Note: the PDK is modified. The flow below ran on ASAP7 with modified .lib files, in which the cells' delays, pin capacitances and power were randomly rescaled. The results are therefore not those of the original ASAP7. The other PDK files (.lef, .gds, wire RC) are unchanged.

## src/rtl/gb_mapper_pkg.sv

```systemverilog
// gb_mapper_pkg: shared constants, region codes and the address-region decoder
// for the Game Boy cartridge bank controller.
package gb_mapper_pkg;

  localparam int MBC1 = 1;
  localparam int MBC5 = 5;

  localparam logic [3:0] RAM_KEY = 4'hA;

  localparam logic [15:0] BASE_ROMB_LO = 16'h2000;
  localparam logic [15:0] BASE_ROMB_HI = 16'h3000;
  localparam logic [15:0] BASE_RAMB    = 16'h4000;
  localparam logic [15:0] BASE_MODE    = 16'h6000;
  localparam logic [15:0] BASE_VRAM    = 16'h8000;
  localparam logic [15:0] BASE_XRAM    = 16'hA000;
  localparam logic [15:0] BASE_HIGH    = 16'hC000;

  typedef enum logic [2:0] {
    RG_RAMEN,
    RG_ROMB_LO,
    RG_ROMB_HI,
    RG_RAMB,
    RG_MODE,
    RG_VRAM,
    RG_XRAM,
    RG_HIGH
  } region_e;

  function automatic region_e decode_region(input logic [15:0] a);
    if (a < BASE_ROMB_LO)      return RG_RAMEN;
    else if (a < BASE_ROMB_HI) return RG_ROMB_LO;
    else if (a < BASE_RAMB)    return RG_ROMB_HI;
    else if (a < BASE_MODE)    return RG_RAMB;
    else if (a < BASE_VRAM)    return RG_MODE;
    else if (a < BASE_XRAM)    return RG_VRAM;
    else if (a < BASE_HIGH)    return RG_XRAM;
    else                       return RG_HIGH;
  endfunction

endpackage

```

## src/rtl/gb_mapper_sync_if.sv

```systemverilog
// gb_mapper_sync_if: Game Boy cartridge bus as seen by the cartridge.
//   GB_ADDR/GB_DIN/GB_WR_N/GB_RD_N/GB_CS_N : driven by the GB CPU
//   GB_DOUT/GB_DOE                         : driven by the cartridge
// master = CPU side, slave = cartridge controller.
interface gb_mapper_sync_if;
  logic [15:0] GB_ADDR;
  logic [7:0]  GB_DIN;
  logic [7:0]  GB_DOUT;
  logic        GB_DOE;
  logic        GB_WR_N;
  logic        GB_RD_N;
  logic        GB_CS_N;

  modport master (
    output GB_ADDR, GB_DIN, GB_WR_N, GB_RD_N, GB_CS_N,
    input  GB_DOUT, GB_DOE
  );

  modport slave (
    input  GB_ADDR, GB_DIN, GB_WR_N, GB_RD_N, GB_CS_N,
    output GB_DOUT, GB_DOE
  );
endinterface

```

## src/rtl/gb_bus_sync.sv

```systemverilog
// gb_bus_sync: brings the asynchronous GB strobes into the board clock domain.
//   clk, rst          : board clock, synchronous active-high reset
//   wr_n/rd_n/cs_n_pin: raw strobes;  addr_pin/data_pin: raw bus
//   wr_n/rd_n/cs_n    : 2-FF synchronised strobes (reset to 1)
//   commit            : one-cycle pulse on a synchronised WR_N rising edge
//   cap_addr/cap_data : bus captured while the synchronised WR_N is low
module gb_bus_sync (
  input  logic        clk,
  input  logic        rst,
  input  logic        wr_n_pin,
  input  logic        rd_n_pin,
  input  logic        cs_n_pin,
  input  logic [15:0] addr_pin,
  input  logic [7:0]  data_pin,
  output logic        wr_n,
  output logic        rd_n,
  output logic        cs_n,
  output logic        commit,
  output logic [15:0] cap_addr,
  output logic [7:0]  cap_data
);

  logic       wr_s1, rd_s1, cs_s1;
  logic       wr_s2, rd_s2, cs_s2;
  logic       wr_prev;
  logic [2:0] vld;
  logic       armed;
  logic       fall, rise;

  always_ff @(posedge clk) begin
    if (rst) begin
      wr_s1    <= 1'b1;
      rd_s1    <= 1'b1;
      cs_s1    <= 1'b1;
      wr_s2    <= 1'b1;
      rd_s2    <= 1'b1;
      cs_s2    <= 1'b1;
      wr_prev  <= 1'b1;
      vld      <= '0;
      armed    <= 1'b0;
      cap_addr <= '0;
      cap_data <= '0;
    end else begin
      wr_s1   <= wr_n_pin;
      rd_s1   <= rd_n_pin;
      cs_s1   <= cs_n_pin;
      wr_s2   <= wr_s1;
      rd_s2   <= rd_s1;
      cs_s2   <= cs_s1;
      wr_prev <= wr_s2;
      vld     <= {vld[1:0], 1'b1};
      if (!wr_s2) begin
        cap_addr <= addr_pin;
        cap_data <= data_pin;
      end
      if (fall)
        armed <= 1'b1;
      else if (rise)
        armed <= 1'b0;
    end
  end

  // The reset value 1 of the sync chain is artificial; a falling edge only
  // counts once wr_s2 and wr_prev both hold real pin samples (3 CLK after
  // reset), so a write already low at reset release never arms a commit.
  assign fall   = vld[2] & wr_prev & ~wr_s2;
  assign rise   = ~wr_prev & wr_s2;
  assign commit = rise & armed;

  assign wr_n = wr_s2;
  assign rd_n = rd_s2;
  assign cs_n = cs_s2;

endmodule

```

## src/rtl/gb_mapper_sync.sv

```systemverilog
// gb_mapper_sync: synchronous MBC1/MBC5 cartridge bank controller.
//   CLK, RST         : board clock (>= 8x bus rate), synchronous active-high reset
//   gb               : cartridge bus (slave modport)
//   ROM_ADDR/ROM_DQ  : flash address / read data
//   RAM_ADDR/RAM_DIN/RAM_DOUT/RAM_WE : SRAM address, read data, write data, 1-CLK write pulse
//   RAM_EN_Q, ROM_BANK_Q, RAM_BANK_Q : status (RAM enabled, bank at 0x4000, RAM bank)
module gb_mapper_sync
  import gb_mapper_pkg::*;
#(
  parameter  int MAPPER = 1,
  parameter  int ROM_AW = 22,
  parameter  int RAM_AW = 15,
  localparam int RBW    = ROM_AW - 14,
  // RAM_AW = 13 means no bank bits; keep a 1-bit status port in that case
  localparam int ABW    = (RAM_AW > 13) ? (RAM_AW - 13) : 1
) (
  input  logic              CLK,
  input  logic              RST,
  gb_mapper_sync_if.slave   gb,
  output logic [ROM_AW-1:0] ROM_ADDR,
  input  logic [7:0]        ROM_DQ,
  output logic [RAM_AW-1:0] RAM_ADDR,
  input  logic [7:0]        RAM_DIN,
  output logic [7:0]        RAM_DOUT,
  output logic              RAM_WE,
  output logic              RAM_EN_Q,
  output logic [RBW-1:0]    ROM_BANK_Q,
  output logic [ABW-1:0]    RAM_BANK_Q
);

  if (MAPPER != MBC1 && MAPPER != MBC5) begin : g_bad_mapper
    $error("gb_mapper_sync: MAPPER must be 1 or 5");
  end
  if (ROM_AW < 15 || ROM_AW > 23) begin : g_bad_rom_aw
    $error("gb_mapper_sync: ROM_AW must be 15..23");
  end
  if (RAM_AW < 13 || RAM_AW > 17) begin : g_bad_ram_aw
    $error("gb_mapper_sync: RAM_AW must be 13..17");
  end

  logic        wr_n_s, rd_n_s, cs_n_s;
  logic        commit;
  logic [15:0] cap_addr;
  logic [7:0]  cap_data;

  gb_bus_sync u_sync (
    .clk      (CLK),
    .rst      (RST),
    .wr_n_pin (gb.GB_WR_N),
    .rd_n_pin (gb.GB_RD_N),
    .cs_n_pin (gb.GB_CS_N),
    .addr_pin (gb.GB_ADDR),
    .data_pin (gb.GB_DIN),
    .wr_n     (wr_n_s),
    .rd_n     (rd_n_s),
    .cs_n     (cs_n_s),
    .commit   (commit),
    .cap_addr (cap_addr),
    .cap_data (cap_data)
  );

  logic       ram_en;
  logic [4:0] bank1;
  logic [1:0] bank2;
  logic       mode;
  logic [8:0] romb;
  logic [3:0] ramb;
  logic       ram_we;
  region_e    cap_rg, bus_rg;

  assign cap_rg = decode_region(cap_addr);
  assign bus_rg = decode_region(gb.GB_ADDR);

  always_ff @(posedge CLK) begin
    if (RST) begin
      ram_en <= 1'b0;
      bank1  <= '0;
      bank2  <= '0;
      mode   <= 1'b0;
      romb   <= 9'd1;
      ramb   <= '0;
      ram_we <= 1'b0;
    end else begin
      ram_we <= commit && (cap_rg == RG_XRAM) && ram_en;
      if (commit) begin
        case (cap_rg)
          RG_RAMEN:   ram_en <= (cap_data[3:0] == RAM_KEY);
          RG_ROMB_LO: if (MAPPER == MBC1) bank1 <= cap_data[4:0];
                      else                romb[7:0] <= cap_data;
          RG_ROMB_HI: if (MAPPER == MBC1) bank1 <= cap_data[4:0];
                      else                romb[8] <= cap_data[0];
          RG_RAMB:    if (MAPPER == MBC1) bank2 <= cap_data[1:0];
                      else                ramb <= cap_data[3:0];
          RG_MODE:    if (MAPPER == MBC1) mode <= cap_data[0];
          default:    ;
        endcase
      end
    end
  end

  logic [RBW-1:0] bank_hi, bank_lo;
  logic [ABW-1:0] ram_bank;
  logic [12:0]    ram_a;

  always_comb begin
    if (MAPPER == MBC1) begin
      bank_hi  = RBW'({bank2, (bank1 == 5'd0) ? 5'd1 : bank1});
      bank_lo  = mode ? RBW'({bank2, 5'd0}) : '0;
      ram_bank = mode ? ABW'(bank2) : '0;
    end else begin
      bank_hi  = RBW'(romb);
      bank_lo  = '0;
      ram_bank = ABW'(ramb);
    end
  end

  assign ROM_ADDR = {gb.GB_ADDR[14] ? bank_hi : bank_lo, gb.GB_ADDR[13:0]};

  // The write pulse comes after WR_N has risen, when the live bus may have
  // moved on, so the SRAM address is taken from the captured one.
  assign ram_a = ram_we ? cap_addr[12:0] : gb.GB_ADDR[12:0];

  if (RAM_AW > 13) begin : g_ram_banked
    assign RAM_ADDR = {ram_bank, ram_a};
  end else begin : g_ram_flat
    assign RAM_ADDR = ram_a;
  end

  assign RAM_DOUT = cap_data;
  assign RAM_WE   = ram_we;

  logic rom_rd, ram_rd;
  assign rom_rd = ~gb.GB_ADDR[15];
  assign ram_rd = (bus_rg == RG_XRAM) && !cs_n_s && ram_en;

  assign gb.GB_DOE  = !rd_n_s && wr_n_s && (rom_rd || ram_rd);
  assign gb.GB_DOUT = rom_rd ? ROM_DQ : RAM_DIN;

  assign RAM_EN_Q   = ram_en;
  assign ROM_BANK_Q = bank_hi;
  assign RAM_BANK_Q = ram_bank;

endmodule

```

## src/flat_wrapper.sv

```systemverilog
// flat-port wrapper written by rule: the top's interface ports become plain ports
module gb_mapper_sync_flat import gb_mapper_pkg::*;
#(
  parameter  int MAPPER = 1,
  parameter  int ROM_AW = 22,
  parameter  int RAM_AW = 15,
  localparam int RBW    = ROM_AW - 14,
                                                                          
  localparam int ABW    = (RAM_AW > 13) ? (RAM_AW - 13) : 1
)
  (CLK, RST, ROM_ADDR, ROM_DQ, RAM_ADDR, RAM_DIN, RAM_DOUT, RAM_WE, RAM_EN_Q, ROM_BANK_Q, RAM_BANK_Q, gb_GB_ADDR, gb_GB_DIN, gb_GB_WR_N, gb_GB_RD_N, gb_GB_CS_N, gb_GB_DOUT, gb_GB_DOE);
  gb_mapper_sync_if gb_i ();
  input  logic CLK;
  input  logic RST;
  output logic [ROM_AW-1:0] ROM_ADDR;
  input  logic [7:0] ROM_DQ;
  output logic [RAM_AW-1:0] RAM_ADDR;
  input  logic [7:0] RAM_DIN;
  output logic [7:0] RAM_DOUT;
  output logic RAM_WE;
  output logic RAM_EN_Q;
  output logic [RBW-1:0] ROM_BANK_Q;
  output logic [ABW-1:0] RAM_BANK_Q;
  input wire logic [$bits(gb_i.GB_ADDR)-1:0] gb_GB_ADDR;
  input wire logic [$bits(gb_i.GB_DIN)-1:0] gb_GB_DIN;
  input wire logic [$bits(gb_i.GB_WR_N)-1:0] gb_GB_WR_N;
  input wire logic [$bits(gb_i.GB_RD_N)-1:0] gb_GB_RD_N;
  input wire logic [$bits(gb_i.GB_CS_N)-1:0] gb_GB_CS_N;
  output wire logic [$bits(gb_i.GB_DOUT)-1:0] gb_GB_DOUT;
  output wire logic [$bits(gb_i.GB_DOE)-1:0] gb_GB_DOE;
  assign gb_i.GB_ADDR = gb_GB_ADDR;
  assign gb_i.GB_DIN = gb_GB_DIN;
  assign gb_i.GB_WR_N = gb_GB_WR_N;
  assign gb_i.GB_RD_N = gb_GB_RD_N;
  assign gb_i.GB_CS_N = gb_GB_CS_N;
  assign gb_GB_DOUT = gb_i.GB_DOUT;
  assign gb_GB_DOE = gb_i.GB_DOE;
  gb_mapper_sync #(.MAPPER(MAPPER), .ROM_AW(ROM_AW), .RAM_AW(RAM_AW)) u_core (.CLK(CLK), .RST(RST), .gb(gb_i), .ROM_ADDR(ROM_ADDR), .ROM_DQ(ROM_DQ), .RAM_ADDR(RAM_ADDR), .RAM_DIN(RAM_DIN), .RAM_DOUT(RAM_DOUT), .RAM_WE(RAM_WE), .RAM_EN_Q(RAM_EN_Q), .ROM_BANK_Q(ROM_BANK_Q), .RAM_BANK_Q(RAM_BANK_Q));
endmodule
```

## config.mk

```make
export PLATFORM = asap7
export DESIGN_NAME = gb_mapper_sync_flat
export DESIGN_NICKNAME = d
export VERILOG_FILES = /design/src/rtl/gb_mapper_pkg.sv /design/src/rtl/gb_mapper_sync_if.sv /design/src/rtl/gb_bus_sync.sv /design/src/rtl/gb_mapper_sync.sv /design/src/flat_wrapper.sv
export SDC_FILE = /design/constraint.sdc
export NUM_CORES = 1
export LEC_CHECK = 0
export BUFFER_PORTS_ARGS = -buffer_cell BUFx2_ASAP7_75t_R
export CAP_MARGIN = 30
export CORE_MARGIN = 1
export CORE_UTILIZATION = 54
export CORNER = WC
export DETAILED_ROUTE_END_ITERATION = 8
export GPL_TIMING_DRIVEN = 0
export PLACE_DENSITY = 0.91
export RECOVER_POWER = 25
export SLEW_MARGIN = 20
export SYNTH_ARGS = -nofsm -noshare
export SYNTH_HDL_FRONTEND = slang
export SYNTH_SLANG_ARGS = --single-unit
export WC_NLDM_LIB_FILES = /design/modified/asap7sc7p5t_AO_RVT_SS_nldm_211120.lib /design/modified/asap7sc7p5t_INVBUF_RVT_SS_nldm_220122.lib /design/modified/asap7sc7p5t_OA_RVT_SS_nldm_211120.lib /design/modified/asap7sc7p5t_SIMPLE_RVT_SS_nldm_211120.lib /design/modified/asap7sc7p5t_SEQ_RVT_SS_nldm_220123.lib
```

## constraint.sdc

```tcl
# times in ps, capacitances in fF
create_clock -name CLK -period 842 [get_ports CLK]
set_input_delay 252.6 -clock CLK [delete_from_list [all_inputs] [get_ports CLK]]
set_output_delay 252.6 -clock CLK [all_outputs]
set_load 0.5 [all_outputs]
```

## asap7_excerpts/config.mk

```make
# Some lines of asap7/config.mk
# A value set with ?= is a default, which the design's own settings replace.
export DONT_USE_CELLS          = *x1p*_ASAP7* *xp*_ASAP7*
export DONT_USE_CELLS          += SDF* ICG*
export MIN_ROUTING_LAYER       ?= M2
export MIN_CLK_ROUTING_LAYER   ?= M4
export MAX_ROUTING_LAYER       ?= M7
```

## asap7_excerpts/tech.lef

```lef
# Some lines of asap7/lef/asap7_tech_1x_201209.lef
LAYER M1
  TYPE ROUTING ;
  DIRECTION VERTICAL ;
  PITCH 0.036 ;
  WIDTH 0.018 ;
END M1
LAYER M2
  TYPE ROUTING ;
  DIRECTION HORIZONTAL ;
  WIDTH 0.018 ;
  PITCH 0.045 0.036 ;
END M2
LAYER M3
  TYPE ROUTING ;
  DIRECTION VERTICAL ;
  PITCH 0.036 ;
  WIDTH 0.018 ;
END M3
LAYER M4
  TYPE ROUTING ;
  DIRECTION HORIZONTAL ;
  PITCH 0.048 ;
  WIDTH 0.024 ;
END M4
LAYER M5
  TYPE ROUTING ;
  DIRECTION VERTICAL ;
  PITCH 0.048 ;
  WIDTH 0.024 ;
END M5
LAYER M6
  TYPE ROUTING ;
  DIRECTION HORIZONTAL ;
  PITCH 0.064 ;
  WIDTH 0.032 ;
END M6
LAYER M7
  TYPE ROUTING ;
  DIRECTION VERTICAL ;
  PITCH 0.064 ;
  WIDTH 0.032 ;
  TYPE ROUTING ;
  DIRECTION VERTICAL ;
END M7
# Some lines of asap7/lef/asap7sc7p5t_28_R_1x_220121a.lef
SITE asap7sc7p5t
  CLASS CORE ;
  SIZE 0.054 BY 0.270 ;
END asap7sc7p5t
```

## asap7_excerpts/setRC.tcl

```tcl
# Some lines of asap7/setRC.tcl
# Resistance in kohm and capacitance in fF, per um of wire. Final timing uses extracted values instead.
set_layer_rc -layer M2 -resistance 4.62311E-02 -capacitance 1.84542E-01
set_layer_rc -layer M3 -resistance 3.63251E-02 -capacitance 1.53955E-01
set_layer_rc -layer M4 -resistance 2.03083E-02 -capacitance 1.89434E-01
set_layer_rc -layer M5 -resistance 1.93005E-02 -capacitance 1.71593E-01
set_layer_rc -layer M6 -resistance 1.18619E-02 -capacitance 1.76146E-01
set_layer_rc -layer M7 -resistance 1.25311E-02 -capacitance 1.47030E-01
set_wire_rc -signal -resistance 3.23151E-02 -capacitance 1.73323E-01
set_wire_rc -clock -resistance 5.13971E-02 -capacitance 1.44549E-01
```

## asap7_excerpts/modified/cells.lib

```liberty
/* modified .lib: these are not the original PDK's values */
/* Excerpt of the modified library that the flow read. It holds, for a selection of cell families,
   the type with the most total area after synthesis of run 1. Some cells of the worst setup path
   after layout of run 1 are included. Delay tables are given for some arcs of that path, cut to the
   rows and columns near its slews and loads. Further tables are examples, with their first few
   index points only. Units and nominal conditions, the same in each file, are given once.
   Everything else is left out. */
/* /design/modified/asap7sc7p5t_AO_RVT_SS_nldm_211120.lib (modified) */
library (asap7sc7p5t_AO_RVT_SS_nldm_211120) {
  delay_model : table_lookup;
  capacitive_load_unit (1,ff);
  leakage_power_unit : "1pW";
  time_unit : "1ps";
  voltage_unit : "1V";
  input_threshold_pct_fall : 50;
  input_threshold_pct_rise : 50;
  nom_voltage : 0.63;
  output_threshold_pct_fall : 50;
  output_threshold_pct_rise : 50;
  slew_lower_threshold_pct_fall : 10;
  slew_lower_threshold_pct_rise : 10;
  slew_upper_threshold_pct_fall : 90;
  slew_upper_threshold_pct_rise : 90;
  lu_table_template (delay_template_7x7_x1) {
    variable_1 : input_net_transition;
    variable_2 : total_output_net_capacitance;
  }
  cell (AOI221x1_ASAP7_75t_R) {
    area : 0.20412;
    leakage_power () {
      value : 817.25;
    }
    pin (Y) {
      direction : output;
      function : "(!A1 * !B1 * !C) + (!A1 * !B2 * !C) + (!A2 * !B1 * !C) + (!A2 * !B2 * !C)";
      timing () {
        related_pin : "A1";
        timing_sense : negative_unate;
        timing_type : combinational;
        cell_rise (delay_template_7x7_x1) {
          index_1 ("5, 10, 20");
          index_2 ("0.72, 1.44");
          values ( \
            "24.1652, 32.1819", \
            "25.8124, 33.8679", \
            "28.4279, 36.5424" \
          );
        }
      }
    }
    pin (A1) {
      direction : input;
      capacitance : 0.878345;
    }
    pin (A2) {
      direction : input;
      capacitance : 0.830029;
    }
    pin (B1) {
      direction : input;
      capacitance : 0.879683;
    }
    pin (B2) {
      direction : input;
      capacitance : 0.836989;
    }
    pin (C) {
      direction : input;
      capacitance : 0.873784;
    }
  }
}
/* /design/modified/asap7sc7p5t_INVBUF_RVT_SS_nldm_220122.lib (modified) */
library (asap7sc7p5t_INVBUF_RVT_SS_nldm_211120) {
  lu_table_template (delay_template_7x7_x1) {
    variable_1 : input_net_transition;
    variable_2 : total_output_net_capacitance;
  }
  power_lut_template (power_template_7x7_x1) {
    variable_1 : input_transition_time;
    variable_2 : total_output_net_capacitance;
  }
  cell (BUFx2_ASAP7_75t_R) {
    area : 0.0729;
    leakage_power () {
      value : 848.655;
    }
    pin (Y) {
      direction : output;
      function : "A";
      timing () {
        related_pin : "A";
        timing_sense : positive_unate;
        timing_type : combinational;
        cell_rise (delay_template_7x7_x1) {
          index_1 ("20, 40");
          index_2 ("1.44, 2.88");
          values ( \
            "51.7218, 60.8448", \
            "63.4945, 72.6529" \
          );
        }
        cell_fall (delay_template_7x7_x1) {
          index_1 ("5, 10, 20");
          index_2 ("1.44, 2.88, 5.76");
          values ( \
            "47.904, 55.9435, 69.6098", \
            "50.762, 58.7757, 72.4614", \
            "57.018, 65.0601, 78.7275" \
          );
        }
      }
      internal_power () {
        related_pin : "A";
        rise_power (power_template_7x7_x1) {
          index_1 ("5, 10, 20");
          index_2 ("1.44, 2.88");
          values ( \
            "0.139673, 0.146034", \
            "0.137742, 0.14389", \
            "0.133494, 0.138704" \
          );
        }
      }
    }
    pin (A) {
      direction : input;
      capacitance : 0.61793;
    }
  }
  cell (INVx1_ASAP7_75t_R) {
    area : 0.04374;
    leakage_power () {
      value : 530.369;
    }
    pin (Y) {
      direction : output;
      function : "!A";
    }
    pin (A) {
      direction : input;
      capacitance : 0.810272;
    }
  }
  cell (INVx2_ASAP7_75t_R) {
    area : 0.05832;
    pin (Y) {
      direction : output;
      function : "!A";
      timing () {
        related_pin : "A";
        timing_sense : negative_unate;
        timing_type : combinational;
        cell_rise (delay_template_7x7_x1) {
          index_1 ("40, 80, 160");
          index_2 ("2.88, 5.76, 11.52");
          values ( \
            "30.2098, 41.9508, 63.2217", \
            "40.4269, 56.9597, 81.1259", \
            "53.498, 76.5073, 110.557" \
          );
        }
      }
    }
    pin (A) {
      direction : input;
      capacitance : 1.5531;
    }
  }
}
/* /design/modified/asap7sc7p5t_OA_RVT_SS_nldm_211120.lib (modified) */
library (asap7sc7p5t_OA_RVT_SS_nldm_211120) {
  lu_table_template (delay_template_7x7_x1) {
    variable_1 : input_net_transition;
    variable_2 : total_output_net_capacitance;
  }
  cell (OA211x2_ASAP7_75t_R) {
    area : 0.11664;
    leakage_power () {
      value : 1661.09;
    }
    pin (Y) {
      direction : output;
      function : "(A1 * B * C) + (A2 * B * C)";
      timing () {
        related_pin : "A2";
        timing_sense : positive_unate;
        timing_type : combinational;
        cell_rise (delay_template_7x7_x1) {
          index_1 ("20, 40");
          index_2 ("1.44, 2.88");
          values ( \
            "44.4489, 51.3768", \
            "51.1707, 58.0801" \
          );
        }
      }
    }
    pin (A1) {
      direction : input;
      capacitance : 0.438942;
    }
    pin (A2) {
      direction : input;
      capacitance : 0.466961;
    }
    pin (B) {
      direction : input;
      capacitance : 0.353994;
    }
    pin (C) {
      direction : input;
      capacitance : 0.363901;
    }
  }
}
/* /design/modified/asap7sc7p5t_SIMPLE_RVT_SS_nldm_211120.lib (modified) */
library (asap7sc7p5t_SIMPLE_RVT_SS_nldm_211120) {
  lu_table_template (delay_template_7x7_x1) {
    variable_1 : input_net_transition;
    variable_2 : total_output_net_capacitance;
  }
  power_lut_template (power_template_7x7_x1) {
    variable_1 : input_transition_time;
    variable_2 : total_output_net_capacitance;
  }
  cell (AND2x2_ASAP7_75t_R) {
    area : 0.08748;
    leakage_power () {
      value : 880.799;
    }
    pin (Y) {
      direction : output;
      function : "(A * B)";
    }
    pin (A) {
      direction : input;
      capacitance : 0.55937;
    }
    pin (B) {
      direction : input;
      capacitance : 0.612985;
    }
  }
  cell (AND4x1_ASAP7_75t_R) {
    area : 0.10206;
    pin (Y) {
      direction : output;
      function : "(A * B * C * D)";
      timing () {
        related_pin : "D";
        timing_sense : positive_unate;
        timing_type : combinational;
        cell_rise (delay_template_7x7_x1) {
          index_1 ("40, 80");
          index_2 ("0.72, 1.44, 2.88");
          values ( \
            "79.1675, 89.4772, 106.889", \
            "87.7504, 98.4127, 116.146" \
          );
        }
      }
    }
    pin (A) {
      direction : input;
      capacitance : 0.691326;
    }
    pin (B) {
      direction : input;
      capacitance : 0.638676;
    }
    pin (C) {
      direction : input;
      capacitance : 0.634136;
    }
    pin (D) {
      direction : input;
      capacitance : 0.658101;
    }
  }
  cell (NAND2x1_ASAP7_75t_R) {
    area : 0.08748;
    leakage_power () {
      value : 805.721;
    }
    pin (Y) {
      direction : output;
      function : "(!A) + (!B)";
      timing () {
        related_pin : "A";
        timing_sense : negative_unate;
        timing_type : combinational;
        cell_rise (delay_template_7x7_x1) {
          index_1 ("5, 10");
          index_2 ("0.72, 1.44");
          values ( \
            "19.776, 26.0467", \
            "21.9483, 28.2728" \
          );
        }
      }
      internal_power () {
        related_pin : "B";
        rise_power (power_template_7x7_x1) {
          index_1 ("5, 10, 20");
          index_2 ("0.72, 1.44, 2.88");
          values ( \
            "0.125416, 0.129338, 0.132192", \
            "0.120265, 0.125177, 0.128579", \
            "0.116265, 0.118914, 0.123874" \
          );
        }
      }
    }
    pin (A) {
      direction : input;
      capacitance : 1.09138;
    }
    pin (B) {
      direction : input;
      capacitance : 1.09084;
    }
  }
  cell (NOR2x1_ASAP7_75t_R) {
    area : 0.08748;
    leakage_power () {
      value : 797.993;
    }
    pin (Y) {
      direction : output;
      function : "(!A * !B)";
      timing () {
        related_pin : "A";
        timing_sense : negative_unate;
        timing_type : combinational;
        cell_rise (delay_template_7x7_x1) {
          index_1 ("5, 10");
          index_2 ("0.72, 1.44");
          values ( \
            "15.1997, 20.2683", \
            "16.9787, 22.0849" \
          );
        }
      }
    }
    pin (A) {
      direction : input;
      capacitance : 0.977813;
    }
    pin (B) {
      direction : input;
      capacitance : 0.99388;
    }
  }
  cell (OR2x2_ASAP7_75t_R) {
    area : 0.08748;
    leakage_power () {
      value : 1274.9;
    }
    pin (Y) {
      direction : output;
      function : "(A) + (B)";
      timing () {
        related_pin : "A";
        timing_sense : positive_unate;
        timing_type : combinational;
        cell_rise (delay_template_7x7_x1) {
          index_1 ("5, 10");
          index_2 ("1.44, 2.88, 5.76");
          values ( \
            "35.5163, 42.7406, 55.8161", \
            "38.0801, 45.2976, 58.4142" \
          );
        }
      }
    }
    pin (A) {
      direction : input;
      capacitance : 0.629135;
    }
    pin (B) {
      direction : input;
      capacitance : 0.647472;
    }
  }
  cell (TIELOx1_ASAP7_75t_R) {
    area : 0.04374;
    leakage_power () {
      value : 1.3228;
    }
    pin (L) {
      direction : output;
      function : "0";
    }
  }
}
/* /design/modified/asap7sc7p5t_SEQ_RVT_SS_nldm_220123.lib (modified) */
library (asap7sc7p5t_SEQ_RVT_SS_nldm_220123) {
  lu_table_template (delay_template_7x7) {
    variable_1 : input_net_transition;
    variable_2 : total_output_net_capacitance;
  }
  power_lut_template (passive_power_template_7x1) {
    variable_1 : input_transition_time;
  }
  cell (DFFHQNx1_ASAP7_75t_R) {
    area : 0.2916;
    leakage_power () {
      value : 2077.84;
    }
    pin (QN) {
      direction : output;
      function : "IQN";
      timing () {
        related_pin : "CLK";
        timing_sense : non_unate;
        timing_type : rising_edge;
        cell_rise (delay_template_7x7) {
          index_1 ("5, 10, 20");
          index_2 ("0.72, 1.44, 2.88");
          values ( \
            "81.2943, 90.3109, 105.075", \
            "83.4266, 92.4371, 107.208", \
            "87.7692, 96.7739, 111.54" \
          );
        }
      }
    }
    pin (CLK) {
      direction : input;
      capacitance : 0.482369;
      internal_power () {
        when : "(!D * !QN)";
        fall_power (passive_power_template_7x1) {
          index_1 ("5, 10, 20");
          values ( \
            "0.514484, 0.512087, 0.507416" \
          );
        }
      }
    }
    pin (D) {
      direction : input;
      capacitance : 0.566704;
    }
    ff (IQN,IQNN) {
      clocked_on : "CLK";
      next_state : "!D";
    }
  }
}
```

(results with the modified .lib)
* Word-level counts from Yosys, hierarchy flattened *
Index checks and enable logic that the tools add are counted.

storage, ports and cells
  output and inout port bits = 66
  register bits = 45
  word-level logic and storage cells = 85

cells by class
  eq/ne operators = 7
  bitwise operators = 7
  reduce and logical (&&, ||, !) cells = 17
  order comparisons = 14
  mux-type cells = 23

operators by type and width
  kind                                                  count
  < comparator 16 bit, second input constant            6
  < comparator 16 x 14 -> 1 bit, second input constant  4
  < comparator 16 x 15 -> 1 bit, second input constant  4
  two-way mux 3 bit                                     12
  two-way mux 8 bit                                     2
  two-way mux 13 bit                                    1
  == test 3 bit, second input constant                  3
  AND reduction 2 bit                                   4
  two-way mux 7 bit                                     1
  == test 3 x 2 -> 1 bit, second input constant         2
  logical AND 1 bit                                     6
  logical NOT 5 bit                                     1
  two-way mux 1 bit                                     5
  two-way mux 5 bit                                     1
  bitwise AND 1 bit                                     4
  == test 4 bit, second input constant                  1
  == test 3 x 1 -> 1 bit, second input constant         1
  logical NOT 3 bit                                     1
  inverter 1 bit                                        3
  logical NOT 1 bit                                     2
  two-way mux 2 bit                                     1
  nonzero test 2 bit                                    1
  OR reduction 2 bit                                    1
  logical OR 1 bit                                      1

* Longest topological paths before layout *
Gate-level depths: netlist of run 1.

  depth in word-level cells = 13
  depth in mapped cells = 5
  mapped depth without buffers = 3

* Hierarchy *
Synthesis of run 1 repeated with hierarchy kept, for this count alone.

second synthesis, totals
  cell total of the unflattened synthesis = 304
  area total of the unflattened synthesis = 35.911 sq um

by module, submodules not included
  module          cells an instance  instances  area an instance (sq um)
  gb_bus_sync     158                1          21.491
  gb_mapper_sync  146                1          14.420

* Least setup slack after synthesis of run 1 *
OpenSTA, ideal clock, no wires.

  path kind = input-to-output
  start point = input gb_GB_ADDR[14]
  end point = output gb_GB_DOE
  path buffers = 1
  data arrival time = 441.0 ps
  stages = 4
  setup slack = 148.4 ps
  cells stage by stage = INVx1 > AND4x1 > OA211x2 > BUFx2

on the way
  longest elaborated chain between the ends = 13
  elaborated cells between the ends (all ways) = 19
  those cells by class = 7 x order compare; 1 x eq/ne; 7 x mux; 4 x reduce/logical

RTL lines
  element                              RTL line               text
  from (decl)                          flat_wrapper.sv:24     input wire logic [$bits(gb_i.GB_ADDR)-1:0] gb_GB_ADDR;
  < comparator 16 bit                  gb_mapper_pkg.sv:36    else if (a < BASE_HIGH) return RG_XRAM;
  two-way mux 1 bit                    gb_mapper_pkg.sv:36
  two-way mux 3 bit                    gb_mapper_pkg.sv:35    else if (a < BASE_XRAM) return RG_VRAM;
  two-way mux 3 bit                    gb_mapper_pkg.sv:34    else if (a < BASE_VRAM) return RG_MODE;
  two-way mux 3 bit                    gb_mapper_pkg.sv:33    else if (a < BASE_MODE) return RG_RAMB;
  two-way mux 3 bit                    gb_mapper_pkg.sv:32    else if (a < BASE_RAMB) return RG_ROMB_HI;
  two-way mux 3 bit                    gb_mapper_pkg.sv:31    else if (a < BASE_ROMB_HI) return RG_ROMB_LO;
  two-way mux 3 bit (*)                gb_mapper_pkg.sv:30    if (a < BASE_ROMB_LO) return RG_RAMEN;
  == test 3 bit (*)                    gb_mapper_sync.sv:134  assign ram_rd = (bus_rg == RG_XRAM) && !cs_n_s && ram_en;
  logical AND 1 bit (*) (2 in series)  gb_mapper_sync.sv:134
  logical OR 1 bit (*)                 gb_mapper_sync.sv:136  assign gb.GB_DOE = !rd_n_s && wr_n_s && (rom_rd || ram_rd);
  logical AND 1 bit (*)                gb_mapper_sync.sv:136
  to (decl)                            flat_wrapper.sv:30     output wire logic [$bits(gb_i.GB_DOE)-1:0] gb_GB_DOE;

Every way passes the cells marked *; elsewhere a longest branch is shown, timed or not.

* Final worst setup path of run 1 *
Same ends and word-level chain as after synthesis.

* The excerpt's cells in the synthesized netlist of run 1 *
cells by type
  cell                           count  total area (sq um)
  DFFHQNx1                       45     13.122
  NAND2x1                        43     3.762
  BUFx2                          42     3.062
  OA211x2                        25     2.916
  INVx1                          47     2.056
  AND2x2                         18     1.575
  AOI221x1                       5      1.021
  NOR2x1                         8      0.700
  AND4x1                         6      0.612
  OR2x2                          5      0.437
  INVx2                          1      0.058
  TIELOx1                        1      0.044
  types not in the excerpt (11)  57     5.978
  all cells                      303    35.342

* Cell delays on the worst setup path of the routed design of run 1 *
Loads are pin plus wire capacitance. Wire resistance can move a delay away from a plain table lookup.

launch
  path kind = input-to-output
  input arrival = 252.6 ps

arcs
  cell     timing arc  transitions   input wire delay (ps)  input slew (ps)  fanout  load (fF)  arc delay (ps)  output arrival (ps)
  BUFx2    A to Y      fall to fall  0.1                    0.2              6       4.84       62.3            314.9
  INVx2    A to Y      fall to rise  0.5                    56.3             3       3.37       36.5            351.9
  AND4x1   D to Y      rise to rise  0.7                    45.0             1       0.62       78.8            431.4
  OA211x2  A2 to Y     rise to rise  0.1                    34.4             1       1.21       48.2            479.6
  BUFx2    A to Y      rise to rise  0.2                    23.7             1       0.70       49.2            529.1
  BUFx2    A to Y      rise to rise  0.1                    20.2             1       0.65       46.9            576.0

at the end point
  data arrival time = 576.1 ps
  data required time = 589.4 ps
  setup slack = 13.3 ps

(results with the modified .lib)
==> run summary, run 1 <==
RUN STATUS
------------------------------------------------------------------------------------
Result of the run                                                       complete, no violations

STA
------------------------------------------------------------------------------------
Headroom to the max-slew limit                                                47.64%
Transition time of the tightest slew-check pin                              167.6 ps
Max Clock Freq                                                              1207 MHz
Final setup violation count                                                        0
Worst hold slack across all endpoints                                       84.28 ps
Total count of max-transition violations in the final report                       0
Final setup slack of the worst path                                         13.34 ps
Final period utilization                                                      98.42%
Endpoints failing hold                                                             0
Worst clock skew                                                            20.47 ps
Final critical path time including I/O delays and setup                     828.7 ps

WORST HOLD PATH
------------------------------------------------------------------------------------
Worst Hold Class                                                        flip-flop to flip-flop

DIE
------------------------------------------------------------------------------------
Number of cell rows                                                               29
Effective utilization at floorplan                                            56.10%
Number of top-level design ports                                                 111
Floorplan die width                                                         10.09 um
Die boundary height                                                         10.09 um
Placeable core region                                                      63.00 um2
Die Area                                                                   101.8 um2

SETUP PATH
------------------------------------------------------------------------------------
Destination of the worst register-to-register timing path               u_core.u_sync.cap_addr[15]
Critical Path Sink Type                                                  output port
Crit path top cell by count                                             BUFx2_ASAP7_75t_R
Start-to-end type of the worst setup path                               input port to output port
Highest net fanout along the worst path                                            6
Ordered cell list for the critical path                                 BUFx2 -> INVx2 -> AND4x1 -> OA211x2 -> BUFx2 -> BUFx2
Buffers & Inverters on Critical Path                                               4
Cell with the largest stage delay on the worst path                     AND4x1_ASAP7_75t_R
Worst setup endpoint                                                       gb_GB_DOE
Critical Path AT                                                              576 ps
Startpoint types                                                          input port
Delay contributed by the slowest stage of the critical path                    79 ps
Number of cells traversed by the worst register-to-register path                   5
Reg2reg setup slack                                                           228 ps
Top delay family on crit path                                           buffers and inverters
Worst EP required                                                             589 ps
Launch point of the worst reg-to-reg path                               u_core.u_sync.wr_n
Logic depth of the worst path, buffers included                                    6
Critical Path Start                                                     gb_GB_ADDR[14]

FINISH
------------------------------------------------------------------------------------
P&R area growth vs syn                                                        30.36%
Number of diodes added for antenna fixing                                          0
Proportion of layout cells with a drive suffix above 1                        58.69%
Total Nets Final                                                                 470
Most common cell after layout, fill and taps aside                      BUFx2_ASAP7_75t_R
Seq. cell area                                                             13.14 um2
Number of fillers in the final layout                                            343
Combined area of the multi-input logic cells                               15.19 um2
Commonest cells after routing, fill and taps aside                      BUFx2_ASAP7_75t_R, INVx1_ASAP7_75t_R, DFFHQNx1_ASAP7_75t_R

CLOCK NETWORK
------------------------------------------------------------------------------------
Number of buffers on the longest clock path                                        2
TritonCTS clock tree                                                            done
Number of levels the H-tree was split into                                         2
CTS clk-pin slew, worst paths                                                 132 ps
Clk Tree Root Cell                                                      BUFx2_ASAP7_75t_R
Hold bufs inserted after CTS                                                       0
Clock latency at the later pin of the worst-skew pair                         169 ps
Number of clock sinks                                                             45
Number of buffers added by the clock tree synthesis step                           5

DRT
------------------------------------------------------------------------------------
WL per Instance                                                             1.531 um
Detailed router's first-iteration violation count                                 45
Routed vias/inst                                                               5.870
Residual DRC                                                                       0
Post-route ant nets                                                                0
Post-detailed-routing wire length                                             741 um
Via count                                                                       2841
Pre-Repair DR Iteration Count                                                      4

YOSYS
------------------------------------------------------------------------------------
Cells after Synth                                                                303
Fraction of the yosys area taken by sequential cells                          37.13%
Syn Area/Cell                                                             0.1166 um2
Most used flip-flop cell after synthesis                                DFFHQNx1_ASAP7_75t_R
Mapped cell area                                                           35.34 um2
Yosys cell types                                                                  23
Share of synthesized registers carrying an async set or reset                     0%
Cells taking the most area after synthesis                              DFFHQNx1_ASAP7_75t_R, NAND2x1_ASAP7_75t_R, BUFx2_ASAP7_75t_R
Flip-flop and latch count after synthesis                                         45
Cell taking the most area after synthesis                               DFFHQNx1_ASAP7_75t_R
Count of warnings emitted by yosys                                                 1
Area fraction of the dominant cell type after synthesis                       37.13%

PLACED DESIGN
------------------------------------------------------------------------------------
Number of buffers added on ports                                                 108
Weighted congestion at the end of routability-driven global placement         0.5215
Hpwl dp                                                                     609.8 um
Post-placement setup slack                                                 -1.902 ps

POWER AND IR DROP
------------------------------------------------------------------------------------
P_leak                                                                      352.6 nW
IR drop worst, VDD                                                         0.8500 mV
Power density cells                                                      2315 nW/um2

GLOBAL ROUTING
------------------------------------------------------------------------------------
Grt ovf                                                                            0
Via count of the first global-routing pass                                      2721
Maximum number of pins on one net before global-route repair                      17
First-pass GRT wire length                                                  1.150 mm
Overall track demand over capacity in global routing                          8.751%

RUN
------------------------------------------------------------------------------------
Max-capacitance violation count                                                    0

-- how the worst min path moves through the flow --
stage / start / to / slack (ps) / cells past startpoint
4_1_cts: u_core.u_sync.rd_s1 / u_core.u_sync.rd_n / 85 / 1
2_1_floorplan: u_core.u_sync.cs_s1 / u_core.u_sync.cs_n / 86 / 1
5_1_grt: u_core.u_sync.vld[1] / u_core.u_sync.vld[2] / 88 / 1
3_3_place_gp: u_core.u_sync.wr_s1 / u_core.u_sync.wr_n / 86 / 1
6_report: u_core.u_sync.rd_s1 / u_core.u_sync.rd_n / 84 / 1
3_5_place_dp: u_core.u_sync.rd_s1 / u_core.u_sync.rd_n / 87 / 1
-- metrics by stage --
stage | utilization [%] | instance area, um2 | power (mW) | setup TNS [ps] | std cells
finish | 73.13 | 46.07 | 0.1067 | 0 | 484
global route | 73.13 | 46.07 | 0.1097 | -2.146 | 484
CTS | 72.39 | 45.61 | 0.1069 | 0 | 478
detailed placement | 71.35 | 44.95 | 0.08255 | -1.902 | 470
global placement | 71.35 | 44.95 | 0.08223 | 0 | 470
floorplan | - | 35.39 | 0.07464 | 0 | 304
-- per-layer routing --
| layer | track usage, % | share of wire, % | routed length (um) |
|---|---|---|---|
| M2 | 16.26 | 33 | 246 |
| M4 | 3.731 | 11 | 78 |
| M3 | 18.42 | 49 | 362 |
| M5 | 4.353 | 7.2 | 53 |
| M6 | 0 | 0 | 0 |
| M7 | 0 | 0 | 0 |
-- cell type report --
cell class                 count  area share [%]
inverter                      48           4.684
buffer                        59           10.25
timing repair buffer         116           18.35
clock inverter                 3          0.5696
tap                           58           3.671
multi-input combinational    148           32.97
tie                            2          0.1899
clock buffer                   5          0.7911
sequential                    45           28.51
-- cells in the mapped netlist, types with 6 or more instances --
cell type              n
NAND2x1_ASAP7_75t_R   43
OA21x2_ASAP7_75t_R    14
AND4x1_ASAP7_75t_R     6
OA211x2_ASAP7_75t_R   25
NOR2x1_ASAP7_75t_R     8
BUFx3_ASAP7_75t_R     16
AND2x2_ASAP7_75t_R    18
BUFx2_ASAP7_75t_R     42
AO21x1_ASAP7_75t_R     9
DFFHQNx1_ASAP7_75t_R  45
INVx1_ASAP7_75t_R     47
-- cells by family after synthesis --
| logic type | synth area share [%] |
|---|---|
| other cells | 0.1238 |
| buf+inv | 19.76 |
| flops | 37.13 |
| simple gates | 23.06 |
| compound gates | 19.93 |
-- power breakdown --
group | internal [mW] | switching, mW
combinational | 0.0111 | 0.00856
sequential | 0.0597 | 0.00138
clock | 0.00663 | 0.0190
-- registers in the layout (all words and copies together), names as in the netlist, 2 cells and up --
name,flops
u_core.bank1,5
u_core.u_sync.cap_data,8
u_core.bank2,2
u_core.u_sync.cap_addr,16
u_core.u_sync.vld,3
-- timing repair --
item	CTS	global route
pin swaps	0	0
setup buffers	1	7
setup endpoints to repair	11	11
gates resized for setup	5	4
Note: power is estimated with default switching activity, not from simulation.
==> inputs of run 2 (changes only) <==
--- a/config.mk
+++ b/config.mk
@@ -7,12 +7,14 @@
 export LEC_CHECK = 0
 export BUFFER_PORTS_ARGS = -buffer_cell BUFx2_ASAP7_75t_R
 export CAP_MARGIN = 30
+export CELL_PAD_IN_SITES_DETAIL_PLACEMENT = 1
+export CELL_PAD_IN_SITES_GLOBAL_PLACEMENT = 2
 export CORE_MARGIN = 1
-export CORE_UTILIZATION = 54
+export CORE_UTILIZATION = 31
 export CORNER = WC
 export DETAILED_ROUTE_END_ITERATION = 8
 export GPL_TIMING_DRIVEN = 0
-export PLACE_DENSITY = 0.91
+export PLACE_DENSITY = 0.9
 export RECOVER_POWER = 25
 export SLEW_MARGIN = 20
 export SYNTH_ARGS = -nofsm -noshare
(results with the modified .lib)
==> run 2 against run 1 <==
- count of clock-buffer cells in the layout increased by 3
- setup slack improved by 10 ps
- sequential share of layout area decreased by 0.34 points
- register-to-register slack improved by 29 ps
- power increased by 8.5%
- utilization decreased by 32 points
- clock power increased by 39%
- sequential power decreased by 1%
- design area increased by 1.1%
- die area increased by 58%
- global-route usage decreased by 2.6 points
- critical endpoint unchanged
- largest cell class unchanged
- largest power group unchanged
- highest routed layer unchanged
==> run summary, run 2 (synthesis results as in run 1) <==
RUN STATUS
------------------------------------------------------------------------------------
Result of the run                                                       complete, no violations

FINISH
------------------------------------------------------------------------------------
Final instance area                                                        46.58 um2
Combined area of the multi-input logic cells                               15.19 um2
Flip-flop count of the largest register after layout                              16
Seq. cell area                                                             13.12 um2
Total Nets Final                                                                 465
Number of fillers in the final layout                                            793
End-of-flow core utilization                                                  41.59%
Most flops, register                                                    u_core.u_sync.cap_addr
P&R area growth vs syn                                                        31.81%
Commonest cells after routing, fill and taps aside                      BUFx2_ASAP7_75t_R, INVx1_ASAP7_75t_R, DFFHQNx1_ASAP7_75t_R
Final cell count without fillers                                                 499
Number of diodes added for antenna fixing                                          0
Largest registers                                                       u_core.u_sync.cap_addr x16, u_core.u_sync.cap_data x8, u_core.bank1 x5
Most common cell after layout, fill and taps aside                      BUFx2_ASAP7_75t_R
Proportion of layout cells with a drive suffix above 1                        57.96%

PLACED DESIGN
------------------------------------------------------------------------------------
Hpwl dp                                                                     670.8 um
Placed cell count                                                                490
Cell area after placement                                                  45.53 um2
Weighted congestion at the end of routability-driven global placement         0.5305
Post-placement setup slack                                                 -9.056 ps
Number of buffers added on ports                                                 108

DRT
------------------------------------------------------------------------------------
Routed vias/inst                                                               5.709
M2 Routed Length                                                              347 um
Pre-Repair DR Iteration Count                                                      2
Amount of wire on M3 after detailed routing                                   358 um
Via count                                                                       2849
WL per Instance                                                             1.631 um
M4 routed WL                                                                   60 um
Residual DRC                                                                       0
Post-route ant nets                                                                0
Post-detailed-routing wire length                                             814 um
Detailed router's first-iteration violation count                                 63

STA
------------------------------------------------------------------------------------
Worst clock skew                                                            9.220 ps
Unrepaired setup endpoints after global routing                                false
Transition time of the tightest slew-check pin                              169.4 ps
Final setup violation count                                                        0
Total count of max-transition violations in the final report                       0
Final setup slack of the worst path                                         23.43 ps
Setup tns final                                                                 0 ps
Headroom to the max-slew limit                                                47.08%
Endpoints failing hold                                                             0
Final critical path time including I/O delays and setup                     818.6 ps
Worst hold slack across all endpoints                                       78.11 ps
Max Clock Freq                                                              1222 MHz
Final period utilization                                                      97.22%

POWER AND IR DROP
------------------------------------------------------------------------------------
Clock group share of total power                                               30.7%
Final total power                                                           115.7 uW
Relative contribution of combinational cells to total power                    17.2%
Cell internal power dissipation                                             88.87 uW
Power density cells                                                      2485 nW/um2
Net load switching power                                                    26.52 uW
Switching Share                                                               22.92%
P_leak                                                                      349.6 nW
Seq pwr share                                                                  52.1%
IR drop worst, VDD                                                         0.7728 mV

DIE
------------------------------------------------------------------------------------
Die boundary height                                                         12.68 um
Placeable core region                                                      112.0 um2
Floorplan die width                                                         12.68 um
Die Area                                                                   160.7 um2
Number of cell rows                                                               39
Effective utilization at floorplan                                            31.55%
Number of top-level design ports                                                 111

SETUP PATH
------------------------------------------------------------------------------------
Critical Path AT                                                              566 ps
Critical Path Sink Type                                                  output port
Startpoint types                                                          input port
Delay contributed by the slowest stage of the critical path                    72 ps
Crit path top cell by count                                             BUFx2_ASAP7_75t_R
Ordered cell list for the critical path                                 BUFx2 -> INVx2 -> OA211x2 -> BUFx2 -> BUFx2
Highest net fanout along the worst path                                           10
Cell with the largest stage delay on the worst path                     BUFx2_ASAP7_75t_R
Start-to-end type of the worst setup path                               input port to output port
Worst EP required                                                             589 ps

RUN
------------------------------------------------------------------------------------
Max-capacitance violation count                                                    0

GLOBAL ROUTING
------------------------------------------------------------------------------------
Grt ovf                                                                            0
First-pass GRT wire length                                                  1.308 mm
Overall track demand over capacity in global routing                          6.149%
Via count of the first global-routing pass                                      2817
Maximum number of pins on one net before global-route repair                      14

CLOCK NETWORK
------------------------------------------------------------------------------------
Clk Tree Root Cell                                                      BUFx4_ASAP7_75t_R
Clock latency at the later pin of the worst-skew pair                         154 ps
TritonCTS clock tree                                                            done
Number of buffers on the longest clock path                                        2
Number of buffers added by the clock tree synthesis step                           5
Number of levels the H-tree was split into                                         2
Number of clock sinks                                                             45
CTS clk-pin slew, worst paths                                                  69 ps

WORST HOLD PATH
------------------------------------------------------------------------------------
Worst Hold Class                                                        flip-flop to flip-flop

## run 2: cell count changes in the layout (fill, tap and decap cells not counted), moves of 2 or more
cell,before,now
BUFx4_ASAP7_75t_R,0,5
BUFx2_ASAP7_75t_R,165,155
BUFx8_ASAP7_75t_R,0,2
INVx4_ASAP7_75t_R,3,0
## run 2: per-layer routing
metal	track usage, %	part of all wire, %
M7	0	0
M6	0	0
M5	2.636	5.9
M4	2.184	7.4
M3	11.63	44
M2	13.78	43
## run 2: what timing repair did
item	CTS	global route
pin swaps	0	0
hold buffers	0	0
setup endpoints to repair	11	9
resized for setup	3	4
setup buffers	1	1
## run 2: area by class of cell
class	instances	area share [%]
Timing Repair Buffer	110	17.25
Buffer	60	10.02
Multi-Input combinational cell	148	32.61
Inverter	48	4.601
Tie cell	2	0.1878
Tap cell	78	4.883
Clock buffer	8	2.285
Sequential cell	45	28.17
## run 2: worst paths after layout
check | from | endpoint | slack, ps | depth (start not counted)
worst max register to register | u_core.u_sync.wr_n | u_core.u_sync.cap_addr[9] | 257 | 5
worst min register to register | u_core.u_sync.cs_s1 | u_core.u_sync.cs_n | 78 | 1
worst min-delay path | u_core.u_sync.cs_s1 | u_core.u_sync.cs_n | 78 | 1
worst max-delay path | gb_GB_ADDR[15] | gb_GB_DOE | 23 | 5
## run 2: power groups by stage
stage,combinational (mW),clock (mW),sequential [mW]
finish,0.0199,0.0355,0.0603
CTS,0.0203,0.0360,0.0604
global placement,0.0199,0,0.0627
global route,0.0210,0.0374,0.0605
detailed placement,0.0201,0,0.0627
floorplan,0.0122,0,0.0625
## run 2: worst max-delay path: cells and delay by family
kind	cells	cell delay, ps
AO/OA/AOI/OAI	1	66
buffers and inverters	4	245
==> inputs of run 3 (changes only) <==
--- a/config.mk
+++ b/config.mk
@@ -5,16 +5,16 @@
 export SDC_FILE = /design/constraint.sdc
 export NUM_CORES = 1
 export LEC_CHECK = 0
-export BUFFER_PORTS_ARGS = -buffer_cell BUFx2_ASAP7_75t_R
 export CAP_MARGIN = 30
 export CELL_PAD_IN_SITES_DETAIL_PLACEMENT = 1
 export CELL_PAD_IN_SITES_GLOBAL_PLACEMENT = 2
 export CORE_MARGIN = 1
-export CORE_UTILIZATION = 31
+export CORE_UTILIZATION = 39
 export CORNER = WC
 export DETAILED_ROUTE_END_ITERATION = 8
+export DONT_BUFFER_PORTS = 1
 export GPL_TIMING_DRIVEN = 0
-export PLACE_DENSITY = 0.9
+export PLACE_DENSITY = 0.89
 export RECOVER_POWER = 25
 export SLEW_MARGIN = 20
 export SYNTH_ARGS = -nofsm -noshare
(results with the modified .lib)
==> run 3 against run 2 <==
- fmax rose by 1.0%
- sequential share of layout area rose by 6.4 points
- cell count fell by 24%
- via count fell by 16%
- sequential power rose by 1%
- clock skew rose by 13 ps
- critical path type is now flip-flop to output port
==> run summary, run 3 (synthesis results as in run 1) <==
DIE
------------------------------------------------------------------------------------
Effective utilization at floorplan                                            40.74%
Placeable core region                                                      86.75 um2
Number of cell rows                                                               34
Number of top-level design ports                                                 111
Floorplan die width                                                         11.52 um
Die boundary height                                                         11.52 um
Die Area                                                                   132.7 um2

CLOCK NETWORK
------------------------------------------------------------------------------------
Number of clock sinks                                                             45
Number of buffers added by the clock tree synthesis step                           5
Number of buffers on the longest clock path                                        2
CTS clk-pin slew, worst paths                                                 139 ps
Clock latency at the later pin of the worst-skew pair                         171 ps
TritonCTS clock tree                                                            done
Clk Tree Root Cell                                                      BUFx2_ASAP7_75t_R
Number of levels the H-tree was split into                                         2
Hold bufs inserted after CTS                                                       0

SETUP PATH
------------------------------------------------------------------------------------
Worst EP required                                                             589 ps
Number of cells traversed by the worst register-to-register path                   5
Startpoint types                                                           flip-flop
Worst setup endpoint                                                    RAM_ADDR[11]
Critical Path AT                                                              558 ps
Launch point of the worst reg-to-reg path                               u_core.u_sync.wr_n
Destination of the worst register-to-register timing path               u_core.u_sync.cap_addr[12]
Critical Path Start                                                     u_core.RAM_WE
Start-to-end type of the worst setup path                               flip-flop to output port
Reg2reg setup slack                                                           230 ps
Crit path top cell by count                                             BUFx3_ASAP7_75t_R
Critical Path Sink Type                                                  output port
Delay contributed by the slowest stage of the critical path                   118 ps
Highest net fanout along the worst path                                           10
Cell with the largest stage delay on the worst path                     DFFHQNx1_ASAP7_75t_R
Ordered cell list for the critical path                                 BUFx3 -> BUFx3 -> NAND2x1 -> OA21x2

DRT
------------------------------------------------------------------------------------
M2 Routed Length                                                              295 um
Amount of wire on M3 after detailed routing                                   318 um
Post-route ant nets                                                                0
WL per Instance                                                             1.927 um
M4 routed WL                                                                   75 um
Detailed router's first-iteration violation count                                 41
Via count                                                                       2385
Pre-Repair DR Iteration Count                                                      4
Residual DRC                                                                       0
Routed vias/inst                                                               6.260
Post-detailed-routing wire length                                             734 um

POWER AND IR DROP
------------------------------------------------------------------------------------
Relative contribution of combinational cells to total power                    13.3%
Power density cells                                                      2639 nW/um2
Cell internal power dissipation                                             72.99 uW
Net load switching power                                                    26.80 uW
Clock group share of total power                                               25.6%
IR drop worst, VDD                                                         0.8230 mV
Seq pwr share                                                                  61.1%
Switching Share                                                               26.78%
P_leak                                                                      284.9 nW

STA
------------------------------------------------------------------------------------
Final critical path time including I/O delays and setup                     810.3 ps
Max Clock Freq                                                              1234 MHz
Final setup violation count                                                        0
Transition time of the tightest slew-check pin                              174.7 ps
Total count of max-transition violations in the final report                       0
Final period utilization                                                      96.23%
Final setup slack of the worst path                                         31.74 ps
Unrepaired setup endpoints after global routing                                false
Headroom to the max-slew limit                                                45.40%
Endpoints failing hold                                                             0
Setup tns final                                                                 0 ps
Worst clock skew                                                            22.25 ps

FINISH
------------------------------------------------------------------------------------
Flip-flop count of the largest register after layout                              16
Most flops, register                                                    u_core.u_sync.cap_addr
P&R area growth vs syn                                                        7.302%
Total Nets Final                                                                 357
Most common cell after layout, fill and taps aside                      BUFx2_ASAP7_75t_R
Number of diodes added for antenna fixing                                          0
Largest registers                                                       u_core.u_sync.cap_addr x16, u_core.u_sync.cap_data x8, u_core.bank1 x5
Number of fillers in the final layout                                            595
Seq. cell area                                                             13.12 um2
Combined area of the multi-input logic cells                               15.19 um2
Commonest cells after routing, fill and taps aside                      BUFx2_ASAP7_75t_R, INVx1_ASAP7_75t_R, DFFHQNx1_ASAP7_75t_R
Proportion of layout cells with a drive suffix above 1                        42.81%

RUN
------------------------------------------------------------------------------------
Max-capacitance violation count                                                    0

GLOBAL ROUTING
------------------------------------------------------------------------------------
Grt ovf                                                                            0
First-pass GRT wire length                                                  1.155 mm
Overall track demand over capacity in global routing                          6.732%
Via count of the first global-routing pass                                      2461
Maximum number of pins on one net before global-route repair                      17

PLACED DESIGN
------------------------------------------------------------------------------------
Post-placement setup slack                                                  124.0 ps
Weighted congestion at the end of routability-driven global placement         0.5623
Hpwl dp                                                                     587.7 um
Number of buffers added on ports                                                   0

WORST HOLD PATH
------------------------------------------------------------------------------------
Worst Hold Class                                                        input port to flip-flop

RUN STATUS
------------------------------------------------------------------------------------
Result of the run                                                       complete, no violations

run 3: cell count changes in the layout (fill, tap and decap cells not counted), sizes merged:
cell / change
BUF: -111
INV: +3
run 3: worst min-delay path by stage:
| stage | startpoint | end | slack [ps] | cells after the start |
|---|---|---|---|---|
| 5_1_grt | gb_GB_RD_N | u_core.u_sync.rd_s1 | 56 | 1 |
| 2_1_floorplan | u_core.u_sync.cs_s1 | u_core.u_sync.cs_n | 86 | 1 |
| 6_report | gb_GB_RD_N | u_core.u_sync.rd_s1 | 70 | 1 |
| 3_5_place_dp | u_core.u_sync.vld[1] | u_core.u_sync.vld[2] | 87 | 1 |
| 3_3_place_gp | u_core.u_sync.wr_s1 | u_core.u_sync.wr_n | 86 | 1 |
| 4_1_cts | gb_GB_WR_N | u_core.u_sync.wr_s1 | 68 | 1 |
run 3: final cells by class:
type | instances | area share (%)
Tie cell | 2 | 0.2307
Clock inverter | 3 | 0.6536
Tap cell | 68 | 5.229
Buffer | 61 | 12.50
Clock buffer | 5 | 0.9612
Sequential cell | 45 | 34.60
Inverter | 48 | 5.575
Timing Repair Buffer | 1 | 0.1922
Multi-Input combinational cell | 148 | 40.06
run 3: stage by stage:
stage	cell area [um2]	power (mW)	utilization (%)	hold WS [ps]	cells
final	37.92	0.1001	43.71	70.11	381
after detailed placement	37.37	0.07625	43.08	87.39	372
after global placement	37.37	0.07604	43.08	85.90	372
after global routing	37.92	0.1033	43.71	55.60	381
after CTS	38.07	0.1010	43.88	68.34	381
after floorplan	35.39	0.07464	-	85.91	304
run 3: power groups by stage:
stage                     Combinational [mW]  Clock (mW)  Sequential, mW
after global placement                0.0134           0          0.0626
after global routing                  0.0142      0.0276          0.0615
after detailed placement              0.0136           0          0.0627
final                                 0.0133      0.0256          0.0612
after CTS                             0.0137      0.0261          0.0612
after floorplan                       0.0122           0          0.0625
run 3: timing repair:
item                                    4_1_cts  5_1_grt
endpoints found under the setup margin        3        0
setup buffers                                 1        0
resized for setup                             1        0
run 3: metal layers:
layer | part of all wire (%) | GRT usage [%]
M2 | 40 | 14.44
M3 | 43 | 12.59
M4 | 10 | 3.168
M5 | 6.1 | 2.937
M6 | 0 | 0
M7 | 0 | 0
run 3: critical path: cells and delay by family, from the launching register on:
kind / cells / cell delay, ps
buffers and inverters: 2 / 184
DFF: 1 / 118
and+or+nand+nor: 1 / 48
AOI/OAI and AO/OA: 1 / 42
